This design was run with a modified .lib file in place of the original IHP SG13G2 PDK's. Gate delays, capacitances and power were changed (see the excerpt below), so these are not the results of the original IHP SG13G2. The PDK's .lef, .gds and wire RC files are unchanged.

==> config.mk <==
export PLATFORM = ihp-sg13g2
export DESIGN_NAME = regfile_wb_arbiter
export DESIGN_NICKNAME = d
export VERILOG_FILES = /design/src/rtl/regfile_wb_arbiter.sv
export SDC_FILE = /design/constraint.sdc
export NUM_CORES = 1
export LEC_CHECK = 0
export BUFFER_PORTS_ARGS = -buffer_cell sg13g2_buf_4
export CAP_MARGIN = 15
export CORE_MARGIN = 24
export CORE_UTILIZATION = 60
export CTS_BUF_LIST = sg13g2_buf_4 sg13g2_buf_8
export DETAILED_ROUTE_END_ITERATION = 6
export LIB_FILES = /design/modified/sg13g2_stdcell_typ_1p20V_25C.lib
export PLACE_DENSITY = 0.83
export SYNTH_ARGS = -nofsm -noshare
export SYNTH_HDL_FRONTEND = slang
export SYNTH_SLANG_ARGS = --single-unit
==> constraint.sdc <==
create_clock -name clk -period 2.2 [get_ports clk]
set_input_delay 0.33 -clock clk [delete_from_list [all_inputs] [get_ports clk]]
set_output_delay 0.33 -clock clk [all_outputs]
set_load 0.01 [all_outputs]
==> src/rtl/regfile_wb_arbiter.sv <==
// Write-back arbiter: merges single writes (A) and paired writes (B) onto a two-port
// register-file write interface through per-requester FIFOs with round-robin grant.
module regfile_wb_arbiter #(
    parameter int DEPTH = 2
) (
    input  logic        clk,
    input  logic        reset_n,
    input  logic        a_valid,
    output logic        a_ready,
    input  logic [3:0]  a_addr,
    input  logic [31:0] a_data,
    input  logic        b_valid,
    output logic        b_ready,
    input  logic [3:0]  b_addr_lo,
    input  logic [3:0]  b_addr_hi,
    input  logic [31:0] b_data_lo,
    input  logic [31:0] b_data_hi,
    output logic [1:0]  we3,
    output logic [3:0]  wa3,
    output logic [3:0]  wa3_2,
    output logic [31:0] wd3,
    output logic [31:0] wd3_2,
    output logic [14:0] pending_mask,
    output logic        err
);

    localparam int AW = $clog2(DEPTH);

    typedef enum logic {GRANT_A, GRANT_B} grant_t;

    grant_t      last_grant;
    logic [AW:0] a_wr, a_rd, b_wr, b_rd;
    logic [AW:0] a_cnt, b_cnt;
    logic        a_empty, b_empty, a_full, b_full;
    logic        a_illegal, b_illegal, b_same;
    logic        a_push, b_push, pop_a, pop_b, bad_req;
    logic [AW-1:0] a_off, b_off;

    logic [3:0]  a_addr_mem [DEPTH];
    logic [31:0] a_data_mem [DEPTH];
    logic [3:0]  b_lo_addr_mem [DEPTH];
    logic [3:0]  b_hi_addr_mem [DEPTH];
    logic [31:0] b_lo_data_mem [DEPTH];
    logic [31:0] b_hi_data_mem [DEPTH];
    logic        b_single_mem [DEPTH];

    function automatic logic [14:0] decode(input logic [3:0] addr);
        decode = '0;
        if (addr != 4'hF) decode[addr] = 1'b1;
    endfunction

    assign a_cnt   = a_wr - a_rd;
    assign b_cnt   = b_wr - b_rd;
    assign a_empty = (a_wr == a_rd);
    assign b_empty = (b_wr == b_rd);
    assign a_full  = (a_wr[AW] != a_rd[AW]) && (a_wr[AW-1:0] == a_rd[AW-1:0]);
    assign b_full  = (b_wr[AW] != b_rd[AW]) && (b_wr[AW-1:0] == b_rd[AW-1:0]);
    assign a_ready = !a_full;
    assign b_ready = !b_full;

    // Writes to R15 (PC) are swallowed by the handshake but never queued.
    assign a_illegal = (a_addr == 4'hF);
    assign b_illegal = (b_addr_lo == 4'hF) || (b_addr_hi == 4'hF);
    assign b_same    = (b_addr_lo == b_addr_hi);
    assign a_push    = a_valid && a_ready && !a_illegal;
    assign b_push    = b_valid && b_ready && !b_illegal;
    assign bad_req   = (a_valid && a_ready && a_illegal) ||
                       (b_valid && b_ready && (b_illegal || b_same));

    assign pop_a = !a_empty && (b_empty || last_grant == GRANT_B);
    assign pop_b = !b_empty && !pop_a;

    always_ff @(posedge clk) begin
        if (a_push) begin
            a_addr_mem[a_wr[AW-1:0]] <= a_addr;
            a_data_mem[a_wr[AW-1:0]] <= a_data;
        end
        // A pair aimed at one register collapses to a single write of the hi word.
        if (b_push) begin
            b_lo_addr_mem[b_wr[AW-1:0]] <= b_same ? b_addr_hi : b_addr_lo;
            b_lo_data_mem[b_wr[AW-1:0]] <= b_same ? b_data_hi : b_data_lo;
            b_hi_addr_mem[b_wr[AW-1:0]] <= b_addr_hi;
            b_hi_data_mem[b_wr[AW-1:0]] <= b_data_hi;
            b_single_mem[b_wr[AW-1:0]]  <= b_same;
        end
    end

    always_ff @(posedge clk or negedge reset_n) begin
        if (!reset_n) begin
            a_wr       <= '0;
            a_rd       <= '0;
            b_wr       <= '0;
            b_rd       <= '0;
            last_grant <= GRANT_B;
            we3        <= 2'b00;
            wa3        <= '0;
            wa3_2      <= '0;
            wd3        <= '0;
            wd3_2      <= '0;
            err        <= 1'b0;
        end else begin
            if (a_push) a_wr <= a_wr + 1'b1;
            if (b_push) b_wr <= b_wr + 1'b1;
            if (bad_req) err <= 1'b1;
            if (pop_a) begin
                a_rd       <= a_rd + 1'b1;
                last_grant <= GRANT_A;
                we3        <= 2'b01;
                wa3        <= a_addr_mem[a_rd[AW-1:0]];
                wd3        <= a_data_mem[a_rd[AW-1:0]];
            end else if (pop_b) begin
                b_rd       <= b_rd + 1'b1;
                last_grant <= GRANT_B;
                wa3        <= b_lo_addr_mem[b_rd[AW-1:0]];
                wd3        <= b_lo_data_mem[b_rd[AW-1:0]];
                if (b_single_mem[b_rd[AW-1:0]]) begin
                    we3 <= 2'b01;
                end else begin
                    we3   <= 2'b11;
                    wa3_2 <= b_hi_addr_mem[b_rd[AW-1:0]];
                    wd3_2 <= b_hi_data_mem[b_rd[AW-1:0]];
                end
            end else begin
                we3 <= 2'b00;
            end
        end
    end

    // Entry i is live when its distance from the read pointer is below the occupancy.
    always_comb begin
        pending_mask = '0;
        a_off        = '0;
        b_off        = '0;
        for (int i = 0; i < DEPTH; i++) begin
            a_off = AW'(i) - a_rd[AW-1:0];
            b_off = AW'(i) - b_rd[AW-1:0];
            if ({1'b0, a_off} < a_cnt)
                pending_mask = pending_mask | decode(a_addr_mem[i]);
            if ({1'b0, b_off} < b_cnt) begin
                pending_mask = pending_mask | decode(b_lo_addr_mem[i]);
                if (!b_single_mem[i])
                    pending_mask = pending_mask | decode(b_hi_addr_mem[i]);
            end
        end
        if (we3 != 2'b00) pending_mask = pending_mask | decode(wa3);
        if (we3 == 2'b11) pending_mask = pending_mask | decode(wa3_2);
    end

endmodule

==> ihp-sg13g2_excerpts/config.mk <==
# Excerpt of ihp-sg13g2/config.mk
# The design's config.mk overrides what is set with ?=.
export DONT_USE_CELLS += \
sg13g2_lgcp_1 \
sg13g2_sighold \
sg13g2_slgcp_1 \
sg13g2_dfrbp_2
export MIN_ROUTING_LAYER    ?= Metal2
export MAX_ROUTING_LAYER    ?= Metal5
==> ihp-sg13g2_excerpts/tech.lef <==
# Excerpt of ihp-sg13g2/lef/sg13g2_tech.lef
LAYER Metal1
  TYPE ROUTING ;
  DIRECTION HORIZONTAL ;
  PITCH 0.42 ;
  WIDTH 0.16 ;
END Metal1
LAYER Metal2
  TYPE ROUTING ;
  DIRECTION VERTICAL ;
  PITCH 0.48 ;
  WIDTH 0.20 ;
END Metal2
LAYER Metal3
  TYPE ROUTING ;
  DIRECTION HORIZONTAL ;
  PITCH 0.42 ;
  WIDTH 0.20 ;
END Metal3
LAYER Metal4
  TYPE ROUTING ;
  DIRECTION VERTICAL ;
  PITCH 0.48 ;
  WIDTH 0.20 ;
END Metal4
LAYER Metal5
  TYPE ROUTING ;
  DIRECTION HORIZONTAL ;
  PITCH 0.42 ;
  WIDTH 0.20 ;
END Metal5
# Excerpt of ihp-sg13g2/lef/sg13g2_stdcell.lef
SITE CoreSite
  CLASS CORE ;
  SIZE 0.48 BY 3.78 ;
END CoreSite
==> ihp-sg13g2_excerpts/setRC.tcl <==
# Excerpt of ihp-sg13g2/setRC.tcl
# Resistance in kohm and capacitance in pF, per um of wire. Final timing uses extracted values instead.
set_layer_rc -layer Metal2 -resistance 2.53519E-03 -capacitance 1.69121E-04
set_layer_rc -layer Metal3 -resistance 1.54329E-03 -capacitance 1.82832E-04
set_layer_rc -layer Metal4 -resistance 6.31424E-04 -capacitance 1.66454E-04
set_layer_rc -layer Metal5 -resistance 6.84051E-04 -capacitance 8.57431E-05
set_wire_rc -signal -resistance 2.07259E-03 -capacitance 1.73072E-04
set_wire_rc -clock -resistance 2.48603E-03 -capacitance 1.44812E-04
==> ihp-sg13g2_excerpts/modified/cells.lib <==
/* modified .lib (not the original values) */
/* Excerpt of the modified library that the flow read. It holds, for a selection of cell families,
   the type with the most total area after synthesis. Some cells of the worst setup path after
   synthesis are included. Delay tables are given for some arcs of that path, cut to the rows and
   columns near its slews and loads. Of an arc's conditions, only those that set its delay on the
   path are kept. The other tables are samples, cut to their first index points. Everything else is
   left out. */
/* /design/modified/sg13g2_stdcell_typ_1p20V_25C.lib (modified) */
library (sg13g2_stdcell_typ_1p20V_25C) {
  delay_model : table_lookup;
  capacitive_load_unit (1,pf);
  leakage_power_unit : "1pW";
  time_unit : "1ns";
  voltage_unit : "1V";
  nom_voltage : 1.2;
  power_lut_template (POWER_7x7ds1) {
    variable_1 : input_transition_time;
    variable_2 : total_output_net_capacitance;
  }
  lu_table_template (TIMING_DELAY_7x7ds1) {
    variable_1 : input_net_transition;
    variable_2 : total_output_net_capacitance;
  }
  power_lut_template (passive_POWER_7x1ds1) {
    variable_1 : input_transition_time;
  }
  cell (sg13g2_a21oi_1) {
    area : 9.072;
    cell_leakage_power : 64.1071;
    pin (Y) {
      direction : "output";
      function : "!((A1*A2)+B1)";
      timing () {
        related_pin : "B1";
        timing_sense : negative_unate;
        timing_type : combinational;
        when : "(A1 * !A2)";
        cell_fall (TIMING_DELAY_7x7ds1) {
          index_1 ("0.0186, 0.0966, 0.174");
          index_2 ("0.001, 0.0234");
          values ( \
            "0.0256003, 0.0855061", \
            "0.0506558, 0.138601", \
            "0.0639888, 0.178272" \
          );
        }
      }
      internal_power () {
        related_pin : "B1";
        rise_power (POWER_7x7ds1) {
          index_1 ("0.0186, 0.0966, 0.174");
          index_2 ("0.001, 0.0234, 0.039");
          values ( \
            "0.00196225, 0.00235377, 0.00231765", \
            "0.00191024, 0.00213601, 0.00217803", \
            "0.00204499, 0.00206903, 0.00212109" \
          );
        }
      }
    }
    pin (A1) {
      direction : "input";
      capacitance : 0.00394824;
      rise_capacitance : 0.00391156;
      fall_capacitance : 0.00398492;
    }
    pin (A2) {
      direction : "input";
      capacitance : 0.00399483;
      rise_capacitance : 0.00405552;
      fall_capacitance : 0.00393414;
    }
    pin (B1) {
      direction : "input";
      capacitance : 0.00377056;
      rise_capacitance : 0.00386293;
      fall_capacitance : 0.0036782;
    }
  }
  cell (sg13g2_and2_1) {
    area : 9.072;
    cell_leakage_power : 137.61;
    pin (X) {
      direction : "output";
      function : "(A*B)";
      timing () {
        related_pin : "A";
        timing_sense : positive_unate;
        timing_type : combinational;
        cell_rise (TIMING_DELAY_7x7ds1) {
          index_1 ("0.0186, 0.0966");
          index_2 ("0.001, 0.0234");
          values ( \
            "0.0430934, 0.0878033", \
            "0.0640167, 0.109359" \
          );
        }
      }
    }
    pin (A) {
      direction : "input";
      capacitance : 0.00259341;
      rise_capacitance : 0.00259526;
      fall_capacitance : 0.00259155;
    }
    pin (B) {
      direction : "input";
      capacitance : 0.00258684;
      rise_capacitance : 0.00264129;
      fall_capacitance : 0.00253239;
    }
  }
  cell (sg13g2_buf_1) {
    area : 7.2576;
    cell_leakage_power : 81.6346;
    pin (X) {
      direction : "output";
      function : "A";
    }
    pin (A) {
      direction : "input";
      capacitance : 0.00262553;
      rise_capacitance : 0.00265957;
      fall_capacitance : 0.0025915;
    }
  }
  cell (sg13g2_buf_2) {
    area : 9.072;
    pin (X) {
      direction : "output";
      function : "A";
      timing () {
        related_pin : "A";
        timing_sense : positive_unate;
        timing_type : combinational;
        cell_rise (TIMING_DELAY_7x7ds1) {
          index_1 ("0.0186, 0.0966, 0.174");
          index_2 ("0.001, 0.0468");
          values ( \
            "0.0650392, 0.146394", \
            "0.10847, 0.191079", \
            "0.13657, 0.220898" \
          );
        }
      }
    }
    pin (A) {
      direction : "input";
      capacitance : 0.00303834;
      rise_capacitance : 0.00308908;
      fall_capacitance : 0.0029876;
    }
  }
  cell (sg13g2_dfrbpq_1) {
    area : 48.9888;
    cell_leakage_power : 326.73;
    pin (Q) {
      direction : "output";
      function : "IQ";
      timing () {
        related_pin : "CLK";
        timing_sense : non_unate;
        timing_type : rising_edge;
        cell_rise (TIMING_DELAY_7x7ds1) {
          index_1 ("0.0186, 0.0966, 0.174");
          index_2 ("0.001, 0.0234");
          values ( \
            "0.14537, 0.206047", \
            "0.180311, 0.241523", \
            "0.204183, 0.265283" \
          );
        }
      }
    }
    pin (CLK) {
      direction : "input";
      capacitance : 0.00376676;
      rise_capacitance : 0.00403832;
      fall_capacitance : 0.00344995;
      internal_power () {
        rise_power (passive_POWER_7x1ds1) {
          index_1 ("0.0186, 0.0966");
          values ( \
            "0.012041, 0.0116199" \
          );
        }
      }
    }
    pin (D) {
      direction : "input";
      capacitance : 0.00193068;
      rise_capacitance : 0.00191696;
      fall_capacitance : 0.00194442;
    }
    pin (RESET_B) {
      direction : "input";
      capacitance : 0.00691786;
      rise_capacitance : 0.00693136;
      fall_capacitance : 0.0069066;
    }
    ff (IQ,IQN) {
      clear : "RESET_B'";
      clocked_on : "CLK";
      next_state : "D";
    }
  }
  cell (sg13g2_inv_1) {
    area : 5.4432;
    cell_leakage_power : 40.9521;
    pin (Y) {
      direction : "output";
      function : "!(A)";
      timing () {
        related_pin : "A";
        timing_sense : negative_unate;
        timing_type : combinational;
        cell_rise (TIMING_DELAY_7x7ds1) {
          index_1 ("0.0186, 0.0966");
          index_2 ("0.001, 0.0234, 0.039");
          values ( \
            "0.013984, 0.0577299, 0.0871332", \
            "0.0270867, 0.0866177, 0.117193" \
          );
        }
      }
    }
    pin (A) {
      direction : "input";
      capacitance : 0.00361299;
      rise_capacitance : 0.00367819;
      fall_capacitance : 0.00354779;
    }
  }
  cell (sg13g2_mux2_1) {
    area : 18.144;
    cell_leakage_power : 241.412;
    pin (X) {
      direction : "output";
      function : "(!S*A0)+(S*A1)";
      timing () {
        related_pin : "A1";
        timing_sense : positive_unate;
        timing_type : combinational;
        cell_rise (TIMING_DELAY_7x7ds1) {
          index_1 ("0.0966, 0.174, 0.3294");
          index_2 ("0.001, 0.0234");
          values ( \
            "0.08016, 0.136291", \
            "0.0967058, 0.154731", \
            "0.120111, 0.182204" \
          );
        }
      }
      internal_power () {
        related_pin : "S";
        rise_power (POWER_7x7ds1) {
          index_1 ("0.0186, 0.0966");
          index_2 ("0.001, 0.0234, 0.039");
          values ( \
            "0.00980291, 0.010214, 0.0102437", \
            "0.00970426, 0.0100945, 0.0101575" \
          );
        }
      }
    }
    pin (A0) {
      direction : "input";
      capacitance : 0.00283616;
      rise_capacitance : 0.00287947;
      fall_capacitance : 0.00279284;
    }
    pin (A1) {
      direction : "input";
      capacitance : 0.0029423;
      rise_capacitance : 0.00298544;
      fall_capacitance : 0.00289917;
    }
    pin (S) {
      direction : "input";
      capacitance : 0.00515132;
      rise_capacitance : 0.00519852;
      fall_capacitance : 0.00510411;
    }
  }
  cell (sg13g2_nand2_1) {
    area : 7.2576;
    cell_leakage_power : 79.6207;
    pin (Y) {
      direction : "output";
      function : "!(A*B)";
    }
    pin (A) {
      direction : "input";
      capacitance : 0.00288593;
      rise_capacitance : 0.00292764;
      fall_capacitance : 0.00284422;
    }
    pin (B) {
      direction : "input";
      capacitance : 0.00297812;
      rise_capacitance : 0.00309603;
      fall_capacitance : 0.0028602;
    }
  }
  cell (sg13g2_nand4_1) {
    area : 10.8864;
    pin (Y) {
      direction : "output";
      function : "!(A*B*C*D)";
      timing () {
        related_pin : "A";
        timing_sense : negative_unate;
        timing_type : combinational;
        cell_fall (TIMING_DELAY_7x7ds1) {
          index_1 ("0.0966, 0.174, 0.3294");
          index_2 ("0.001, 0.0234, 0.039");
          values ( \
            "0.0524688, 0.169786, 0.247253", \
            "0.0640729, 0.190729, 0.268684", \
            "0.080681, 0.228579, 0.310412" \
          );
        }
      }
    }
    pin (A) {
      direction : "input";
      capacitance : 0.00287103;
      rise_capacitance : 0.00290247;
      fall_capacitance : 0.00283958;
    }
    pin (B) {
      direction : "input";
      capacitance : 0.00301034;
      rise_capacitance : 0.00310698;
      fall_capacitance : 0.00291369;
    }
    pin (C) {
      direction : "input";
      capacitance : 0.00302907;
      rise_capacitance : 0.00313842;
      fall_capacitance : 0.00291972;
    }
    pin (D) {
      direction : "input";
      capacitance : 0.00299934;
      rise_capacitance : 0.00312127;
      fall_capacitance : 0.00287742;
    }
  }
  cell (sg13g2_nor2_1) {
    area : 7.2576;
    cell_leakage_power : 88.7281;
    pin (Y) {
      direction : "output";
      function : "!(A+B)";
      timing () {
        related_pin : "A";
        timing_sense : negative_unate;
        timing_type : combinational;
        cell_rise (TIMING_DELAY_7x7ds1) {
          index_1 ("0.0186, 0.0966");
          index_2 ("0.001, 0.0234, 0.039");
          values ( \
            "0.0385921, 0.159084, 0.24168", \
            "0.0603618, 0.187717, 0.270591" \
          );
        }
      }
    }
    pin (A) {
      direction : "input";
      capacitance : 0.00297987;
      rise_capacitance : 0.00295194;
      fall_capacitance : 0.0030078;
    }
    pin (B) {
      direction : "input";
      capacitance : 0.00286068;
      rise_capacitance : 0.00293291;
      fall_capacitance : 0.00278843;
    }
  }
  cell (sg13g2_o21ai_1) {
    area : 9.072;
    cell_leakage_power : 120.308;
    pin (Y) {
      direction : "output";
      function : "!((A1+A2)*B1)";
      timing () {
        related_pin : "A1";
        timing_sense : negative_unate;
        timing_type : combinational;
        cell_rise (TIMING_DELAY_7x7ds1) {
          index_1 ("0.0186, 0.0966");
          index_2 ("0.001, 0.0234, 0.039");
          values ( \
            "0.0668415, 0.223627, 0.330984", \
            "0.0953483, 0.256032, 0.363672" \
          );
        }
      }
    }
    pin (A1) {
      direction : "input";
      capacitance : 0.00343898;
      rise_capacitance : 0.00353346;
      fall_capacitance : 0.0033445;
    }
    pin (A2) {
      direction : "input";
      capacitance : 0.00340741;
      rise_capacitance : 0.00359809;
      fall_capacitance : 0.00321673;
    }
    pin (B1) {
      direction : "input";
      capacitance : 0.00327382;
      rise_capacitance : 0.00336561;
      fall_capacitance : 0.00318203;
    }
  }
  cell (sg13g2_or2_1) {
    area : 9.072;
    cell_leakage_power : 79.2775;
    pin (X) {
      direction : "output";
      function : "(A+B)";
      timing () {
        related_pin : "A";
        timing_sense : positive_unate;
        timing_type : combinational;
        cell_rise (TIMING_DELAY_7x7ds1) {
          index_1 ("0.0186, 0.0966, 0.174");
          index_2 ("0.001, 0.0234");
          values ( \
            "0.0512937, 0.11133", \
            "0.0851127, 0.145625", \
            "0.106922, 0.168226" \
          );
        }
      }
    }
    pin (A) {
      direction : "input";
      capacitance : 0.00283906;
      rise_capacitance : 0.00282819;
      fall_capacitance : 0.00284992;
    }
    pin (B) {
      direction : "input";
      capacitance : 0.00264169;
      rise_capacitance : 0.0027013;
      fall_capacitance : 0.00258206;
    }
  }
  cell (sg13g2_tiehi) {
    area : 7.2576;
    cell_leakage_power : 42.3883;
    pin (L_HI) {
      direction : "output";
      function : "1";
    }
  }
  cell (sg13g2_xnor2_1) {
    area : 14.5152;
    cell_leakage_power : 105.174;
    pin (Y) {
      direction : "output";
      function : "!(A^B)";
      timing () {
        related_pin : "A";
        timing_sense : non_unate;
        timing_type : combinational;
        cell_rise (TIMING_DELAY_7x7ds1) {
          index_1 ("0.0186, 0.0966, 0.174");
          index_2 ("0.001, 0.0234");
          values ( \
            "0.0603797, 0.206921", \
            "0.090951, 0.242627", \
            "0.109942, 0.273467" \
          );
        }
      }
    }
    pin (A) {
      direction : "input";
      capacitance : 0.0059591;
      rise_capacitance : 0.00599428;
      fall_capacitance : 0.00592392;
    }
    pin (B) {
      direction : "input";
      capacitance : 0.00539361;
      rise_capacitance : 0.00541619;
      fall_capacitance : 0.00537103;
    }
  }
}
(results with the modified .lib)
After elaboration in Yosys (flattened, before gate mapping)
Memories as Yosys holds them, arrays and structs flattened. A register that Yosys moved wholly into a read port is not among the register bits.
Index checks and enable logic that the tools add are counted.
{"block": "word_totals", "regBits": 48, "latchBits": 0, "ram_bits": 218, "rom_bits": 0, "out_inout_bits": 92, "elab_cells": 165, "n_memories": 7}
{"name": "a_data_mem", "depth": 2, "width": 32, "read_ports": 1, "rd_ports_with_merged_regs": 0, "write_ports": 1, "line": "40", "source": "logic [31:0] a_data_mem [DEPTH];"}
{"name": "b_hi_data_mem", "depth": 2, "width": 32, "read_ports": 1, "rd_ports_with_merged_regs": 1, "write_ports": 1, "line": "44", "source": "logic [31:0] b_hi_data_mem [DEPTH];"}
{"name": "b_lo_data_mem", "depth": 2, "width": 32, "read_ports": 1, "rd_ports_with_merged_regs": 0, "write_ports": 1, "line": "43", "source": "logic [31:0] b_lo_data_mem [DEPTH];"}
{"name": "a_addr_mem", "depth": 2, "width": 4, "read_ports": 3, "rd_ports_with_merged_regs": 0, "write_ports": 1, "line": "39", "source": "logic [3:0] a_addr_mem [DEPTH];"}
{"name": "b_hi_addr_mem", "depth": 2, "width": 4, "read_ports": 3, "rd_ports_with_merged_regs": 1, "write_ports": 1, "line": "42", "source": "logic [3:0] b_hi_addr_mem [DEPTH];"}
{"name": "b_lo_addr_mem", "depth": 2, "width": 4, "read_ports": 3, "rd_ports_with_merged_regs": 0, "write_ports": 1, "line": "41", "source": "logic [3:0] b_lo_addr_mem [DEPTH];"}
{"name": "+1 memories"}
{"block": "op_classes", "add_sub_neg": 10, "multipliers": 0, "div_mod_pow": 0, "magnitude_cmp": 20, "eq_ne": 19, "shifts": 0, "muxes": 56, "bitwise_logic": 9, "n_reduce_logical": 35}
{"op": "15-bit 2-to-1 mux", "n": 25}
{"op": "15-bit bitwise OR", "n": 7}
{"op": "32-bit 2-to-1 mux", "n": 3}
{"op": "4-bit by 5-bit < comparator with 1-bit output (second input constant)", "n": 8}
{"op": "1-bit demux with 4-bit select", "n": 8}
{"op": "4-bit by 1-bit greater-or-equal comparator with 1-bit output (second input constant)", "n": 8}
{"op": "4-bit inequality test (second input constant)", "n": 8}
{"op": "1-bit logical AND", "n": 18}
{"op": "1-bit 2-to-1 mux", "n": 14}
{"op": "4-bit == test (second input constant)", "n": 3}
{"op": "4-bit 2-to-1 mux", "n": 3}
{"op": "1-bit logical NOT", "n": 9}
{"op": "2-bit by 1-bit adder with 2-bit output (second input constant)", "n": 4}
{"op": "1-bit by 2-bit < comparator with 1-bit output", "n": 4}
{"op": "2-bit 2-to-1 mux", "n": 3}
{"op": "2-bit == test", "n": 2}
{"op": "4-bit == test", "n": 1}
{"op": "1-bit logical OR", "n": 4}
{"op": "2-bit nonzero test", "n": 2}
{"op": "1-bit subtractor (first input constant)", "n": 4}
{"op": "2-bit subtractor", "n": 2}
{"op": "3-bit AND reduction", "n": 1}
{"op": "1-bit == test", "n": 2}
{"op": "2-bit == test (second input constant)", "n": 1}
{"op": "other kinds (3)", "n": 5}

Logic depth before layout (Yosys ltp)
{"block": "depth", "ltp_word": 20, "depth_mapped": 9, "mapped_depth_nobuf": 5}

Worst setup path before layout
OpenSTA, ideal clock, no wires.
{"block": "synth_path", "path_type": "reg2out", "startpoint": "register b_wr[0]", "endpoint": "output port pending_mask[10]", "arrival_ps": 1073, "required_time_ps": 1870, "path_slack_ps": 797, "path_stages_with_launch": 9, "path_buffers": 3, "cell_sequence": "dfrbpq_1 > buf_2 > xnor2_1 > mux2_1 > buf_2 > buf_2 > a21oi_1 > a221oi_1 > nand4_1"}
{"block": "synth_via", "elab_chain_cells": 13, "word_cells_on_any_way": 14}
{"item": "from (decl)", "line": "32", "source": "logic [AW:0] a_wr, a_rd, b_wr, b_rd;"}
{"item": "from (signal assigned)", "line": "103", "source": "if (b_push) b_wr <= b_wr + 1'b1;"}
{"item": "2-bit subtractor *", "line": "53", "source": "assign b_cnt = b_wr - b_rd;"}
{"item": "1-bit by 2-bit < comparator with 1-bit output", "line": "139", "source": "if ({1'b0, b_off} < b_cnt) begin"}
{"item": "15-bit 2-to-1 mux", "line": "139"}
{"item": "15-bit bitwise OR", "line": "138", "source": "pending_mask = pending_mask | decode(a_addr_mem[i]);"}
{"item": "15-bit 2-to-1 mux", "line": "137", "source": "if ({1'b0, a_off} < a_cnt)"}
{"item": "15-bit bitwise OR", "line": "140", "source": "pending_mask = pending_mask | decode(b_lo_addr_mem[i]);"}
{"item": "15-bit bitwise OR", "line": "142", "source": "pending_mask = pending_mask | decode(b_hi_addr_mem[i]);"}
{"item": "15-bit 2-to-1 mux", "line": "141", "source": "if (!b_single_mem[i])"}
{"item": "15-bit 2-to-1 mux *", "line": "139"}
{"item": "15-bit bitwise OR", "line": "145", "source": "if (we3 != 2'b00) pending_mask = pending_mask | decode(wa3);"}
{"item": "15-bit 2-to-1 mux *", "line": "145"}
{"item": "15-bit bitwise OR", "line": "146", "source": "if (we3 == 2'b11) pending_mask = pending_mask | decode(wa3_2);"}
{"item": "15-bit 2-to-1 mux *", "line": "146"}
{"item": "to (decl)", "line": "23", "source": "output logic [14:0] pending_mask,"}
Every way passes the cells marked *; elsewhere a longest branch is shown, timed or not.

Worst setup path after layout
{"block": "layout_path", "startpoint": "register b_rd[0]", "endpoint": "output port pending_mask[2]"}
{"block": "layout_via", "elab_chain_cells": 13, "word_cells_on_any_way": 16}
{"item": "from (decl)", "line": "32"}
{"item": "from (signal assigned)", "line": "112", "source": "b_rd <= b_rd + 1'b1;"}
{"item": "2-bit subtractor or 1-bit subtractor (tied branches)", "line": "53, 136"}
{"item": "1-bit by 2-bit < comparator with 1-bit output", "line": "139"}
{"item": "15-bit 2-to-1 mux", "line": "139"}
{"item": "15-bit bitwise OR", "line": "138"}
{"item": "15-bit 2-to-1 mux", "line": "137"}
{"item": "15-bit bitwise OR", "line": "140"}
{"item": "15-bit bitwise OR", "line": "142"}
{"item": "15-bit 2-to-1 mux", "line": "141"}
{"item": "15-bit 2-to-1 mux *", "line": "139"}
{"item": "15-bit bitwise OR", "line": "145"}
{"item": "15-bit 2-to-1 mux *", "line": "145"}
{"item": "15-bit bitwise OR", "line": "146"}
{"item": "15-bit 2-to-1 mux *", "line": "146"}
Marks and branches as above.

The excerpt's cells in the synthesized netlist
{"lib_cell": "dfrbpq_1", "n": 302, "total_area_um2": 14794.6}
{"lib_cell": "mux2_1", "n": 249, "total_area_um2": 4517.9}
{"lib_cell": "a21oi_1", "n": 80, "total_area_um2": 725.8}
{"lib_cell": "o21ai_1", "n": 76, "total_area_um2": 689.5}
{"lib_cell": "nand2_1", "n": 94, "total_area_um2": 682.2}
{"lib_cell": "nor2_1", "n": 94, "total_area_um2": 682.2}
{"lib_cell": "nand4_1", "n": 41, "total_area_um2": 446.3}
{"lib_cell": "buf_1", "n": 57, "total_area_um2": 413.7}
{"lib_cell": "buf_2", "n": 31, "total_area_um2": 281.2}
{"lib_cell": "xnor2_1", "n": 15, "total_area_um2": 217.7}
{"lib_cell": "or2_1", "n": 14, "total_area_um2": 127.0}
{"lib_cell": "and2_1", "n": 11, "total_area_um2": 99.8}
{"lib_cell": "inv_1", "n": 10, "total_area_um2": 54.4}
{"lib_cell": "tiehi", "n": 1, "total_area_um2": 7.3}
{"lib_cell": "types not in the excerpt (13)", "n": 285, "total_area_um2": 3209.0}
{"lib_cell": "total", "n": 1360, "total_area_um2": 26948.6}

Slew, load and delay along the worst setup path after synthesis
OpenSTA, ideal clock, no wires.
{"block": "synth_launch", "path_type": "reg2out", "launch_clk_at_ns": 0.0000}
{"lib_cell": "dfrbpq_1", "pins": "CLK to Q", "edge_in_out": "rise to rise", "in_slew_ns": 0.0000, "fanout": 1, "load_cap_pF": 0.0031, "cell_delay_ns": 0.1427}
{"lib_cell": "buf_2", "pins": "A to X", "edge_in_out": "rise to rise", "in_slew_ns": 0.0234, "fanout": 6, "load_cap_pF": 0.0258, "cell_delay_ns": 0.1119}
{"lib_cell": "xnor2_1", "pins": "A to Y", "edge_in_out": "rise to rise", "in_slew_ns": 0.0736, "fanout": 5, "load_cap_pF": 0.0165, "cell_delay_ns": 0.1859}
{"lib_cell": "mux2_1", "pins": "A1 to X", "edge_in_out": "rise to rise", "in_slew_ns": 0.1848, "fanout": 1, "load_cap_pF": 0.0031, "cell_delay_ns": 0.1038}
{"lib_cell": "buf_2", "pins": "A to X", "edge_in_out": "rise to rise", "in_slew_ns": 0.0298, "fanout": 6, "load_cap_pF": 0.0224, "cell_delay_ns": 0.1094}
{"lib_cell": "buf_2", "pins": "A to X", "edge_in_out": "rise to rise", "in_slew_ns": 0.0660, "fanout": 10, "load_cap_pF": 0.0355, "cell_delay_ns": 0.1533}
{"lib_cell": "a21oi_1", "pins": "B1 to Y", "edge_in_out": "rise to fall", "in_slew_ns": 0.0961, "fanout": 1, "load_cap_pF": 0.0036, "cell_delay_ns": 0.0608}
{"lib_cell": "a221oi_1", "pins": "C1 to Y", "edge_in_out": "fall to rise", "in_slew_ns": 0.0504, "fanout": 1, "load_cap_pF": 0.0029, "cell_delay_ns": 0.0998}
{"lib_cell": "nand4_1", "pins": "A to Y", "edge_in_out": "rise to fall", "in_slew_ns": 0.1241, "fanout": 1, "load_cap_pF": 0.0100, "cell_delay_ns": 0.1050}
{"block": "synth_path_end", "arrival_ns": 1.0726, "required_time_ns": 1.8700, "path_slack_ns": 0.7974}

(results with the modified .lib)
==> flow_metrics.py <==
metrics = {
    "yosys": {
        "synth_area_leaders": "dfrbpq_1 (55%), mux2_1 (17%), a21oi_1 (2.7%)",
        "syn_avg_cell_area_um2": 19.82,
        "synthesis.area_um2": 26950,
        "netlist.area_leader.share_pct": 54.90,
        "synth_cells": 1360,
        "yosysWarningCount": 1,
        "synth_seq_cells": 302,
        "synth.distinct_cells": 27,
        "ys_seq_area_share_pct": 54.90,
        "synth_top_area_cell": "dfrbpq_1",
    },
    "setup_path": {
        "critPathArrivalTime_ps": 1690,
        "path_class": "reg2out",
        "crit_family": "buffers and inverters",
        "crit_chain": "xnor2_1, mux2_1, buf_1, a21oi_1, a221oi_1, nand4_1, buf_4",
        "end_kind": "primary output",
        "critPathBufInv": 2,
        "slowest_stage": "dfrbpq_1",
        "max_stage_delay_ps": 240,
        "start_kind": "flip-flop",
        "cp_max_fo": 8,
        "required_ps": 1870,
    },
    "floorplanning": {
        "die_y_um": 259.9,
        "taps": 0,
        "die_area_um2": 67560,
        "io_pins": 204,
        "die_x_um": 259.9,
        "core_um2": 44010,
        "rows": 55,
        "start_util_pct": 61.24,
    },
    "timing": {
        "setup-violations-final": 0,
        "finalCritPeriodShare_pct": 91.92,
        "rsz0062_at_grt": "no",
        "hold_viol_final": 0,
        "fin_tns_setup_ps": 0,
        "slew_violations": 0,
        "fin_crit_ps": 2022,
        "max_freq_ghz": 0.4945,
        "worst_slew_pin_slew_ps": 380.1,
        "relSlewSlack_pct": 84.84,
        "drv_fanout": 0,
        "fin_skew_ps": 10.63,
    },
    "clocking": {
        "ctsResizeCount": 0,
        "cts_root_buffer": "buf_8",
        "clk_latency_ps": 360,
        "clock_sinks": 302,
        "h-tree-depth": 3,
        "clockBufferDepth": 3,
        "cts.reportedPaths.clkPinSlew_ps": 40,
        "cts_made_buffers": 47,
        "cts_hold_buf": 0,
        "cts_tree": "done",
    },
    "placed_design": {
        "portBuffers": 203,
        "dpl.hpwl_mm": 46.17,
        "gp_congestion": 0.5819,
    },
    "finish": {
        "fin_nets": 1978,
        "syn2layout_area_growth_pct": 21.29,
        "drive_above_1_share_pct": 15.26,
        "fillers": 1893,
        "antenna_cells": 0,
    },
    "route": {
        "drc": 0,
        "ant_nets": 0,
        "wl_mm": 56.45,
        "drt_iter0_drc": 715,
        "via_per_inst": 6.186,
        "drt_pass1_iterations": 5,
        "via_count": 11560,
        "wl_per_cell_um": 30.22,
    },
    "global_route": {
        "grt_overflow": 0,
        "grt_max_degree": 9,
        "antenna_found_initial": 0,
        "track_usage_pct": 10.74,
        "grt_pass1_wl_mm": 85.62,
        "grt_pass1_vias": 11770,
    },
    "min_path": {
        "hp-class": "in2reg",
    },
    "job": {
        "cap_violations": 0,
    },
    "outcome": {
        "status": "completed",
    },
}
## flip-flops by register name (all words and copies together), names as in the netlist, 4 cells and up
name,count
b_hi_addr_mem,8
wd3,32
b_lo_data_mem,64
b_hi_data_mem,64
wa3,4
wa3_2,4
wd3_2,32
a_addr_mem,8
a_data_mem,64
b_lo_addr_mem,8
## layout make-up
cell class / count / area (um^2) / share of cell area (%)
clock inverters: 2 / 10.89 / 0.03331
clock buffers: 49 / 1156 / 3.536
flip-flops and latches: 302 / 14790 / 45.26
repair buffers: 349 / 4104 / 12.56
multi-input cells: 938 / 10980 / 33.61
inverters: 10 / 54.43 / 0.1665
tie cells: 218 / 1582 / 4.840
## layer usage
layer / wire, um / global-route usage [%] / up-vias
Metal5: 104 / 0.05051 / -
Metal4: 2123 / 0.2405 / 8
Metal3: 23390 / 15.67 / 356
Metal2: 30840 / 28.36 / 5314
Metal1: - / - / 5877
## worst reg2reg max path: cells and delay by family, from the launching register on
family,cells,stage delay (ps)
AO/OA/AOI/OAI,2,370
flip-flops,1,200
buffers and inverters,3,610
XOR/XNOR,1,270
AND/OR/NAND/NOR,2,280
## metrics by stage
| stage | utilization (%) | setup WS, ps | cell area, um^2 | hold slack, ps | std cells |
|---|---|---|---|---|---|
| final | 74.27 | 177.7 | 32690 | 153.0 | 1868 |
| after global routing | 74.27 | 25.98 | 32690 | 104.3 | 1868 |
| after CTS | 74.26 | 103.0 | 32680 | 116.7 | 1867 |
| after detailed placement | 71.61 | 396.9 | 31510 | 266.2 | 1816 |
| after global placement | 71.61 | 518.4 | 31510 | 265.1 | 1816 |
| after floorplan | - | 797.4 | 28520 | 257.0 | 1577 |
## cells in the mapped netlist (all sizes together)
library cell	count
dfrbpq	302
mux2	249
buf	109
nand2	94
nor2	94
a21oi	91
o21ai	76
nand3	62
nor2b	59
a221oi	49
nand2b	42
nand4	41
a22oi	18
nor3	15
xnor2	15
or2	14
and2	11
inv	10
a21o	4
xor2	3
or3	1
tiehi	1
## kinds of logic (layout without fill, tap and decap cells)
family / Yosys count / count (layout) / share of synthesized area [%]
flip-flops: 302 / 302 / 54.90
multiplexers: 249 / 249 / 16.76
AO/OA/AOI/OAI: 238 / 238 / 9.396
AND/OR/NAND/NOR: 433 / 433 / 13.63
other: 1 / 218 / 0.02693
buffers and inverters: 119 / 410 / 4.316
XOR/XNOR: 18 / 18 / 0.9695
## timing repair
action / 4_1_cts / 5_1_grt
endpoints found under the setup margin: 0 / 4
hold endpoints to repair: 0 / 0
setup buffers: 0 / 1
## path summary, 6_finish.rpt
kind | start | to | slack (ps) | depth (start not counted)
max in group asynchronous | reset_n | wd3[12]$_DFFE_PN0P_ | 1330 | 3
min in group asynchronous | reset_n | wd3_2[29]$_DFFE_PN0P_ | 230 | 1
max | b_rd[0]$_DFFE_PN0P_ | pending_mask[2] | 180 | 7
max reg2reg | a_wr[1]$_DFFE_PN0P_ | wd3_2[7]$_DFFE_PN0P_ | 370 | 8
min reg2reg | b_lo_data_mem[1][5]$_DFFE_PP_ | b_lo_data_mem[1][5]$_DFFE_PP_ | 270 | 1
min | a_data[26] | a_data_mem[0][26]$_DFFE_PP_ | 150 | 2
## cell usage in the layout (no fill, tap or decap), drive strengths merged
cell	instances
xnor2	15
a221oi	49
a21oi	91
and2	11
or3	1
nor2b	59
inv	12
o21ai	76
nand4	41
nor3	15
mux2	249
tiehi	218
buf	398
dfrbpq	302
nor2	94
nand2	94
or2	14
a22oi	18
nand2b	42
a21o	4
nand3	62
xor2	3
Power is not shown: default switching activity piles up to over one toggle a cycle in this logic, so the estimate is an artifact.
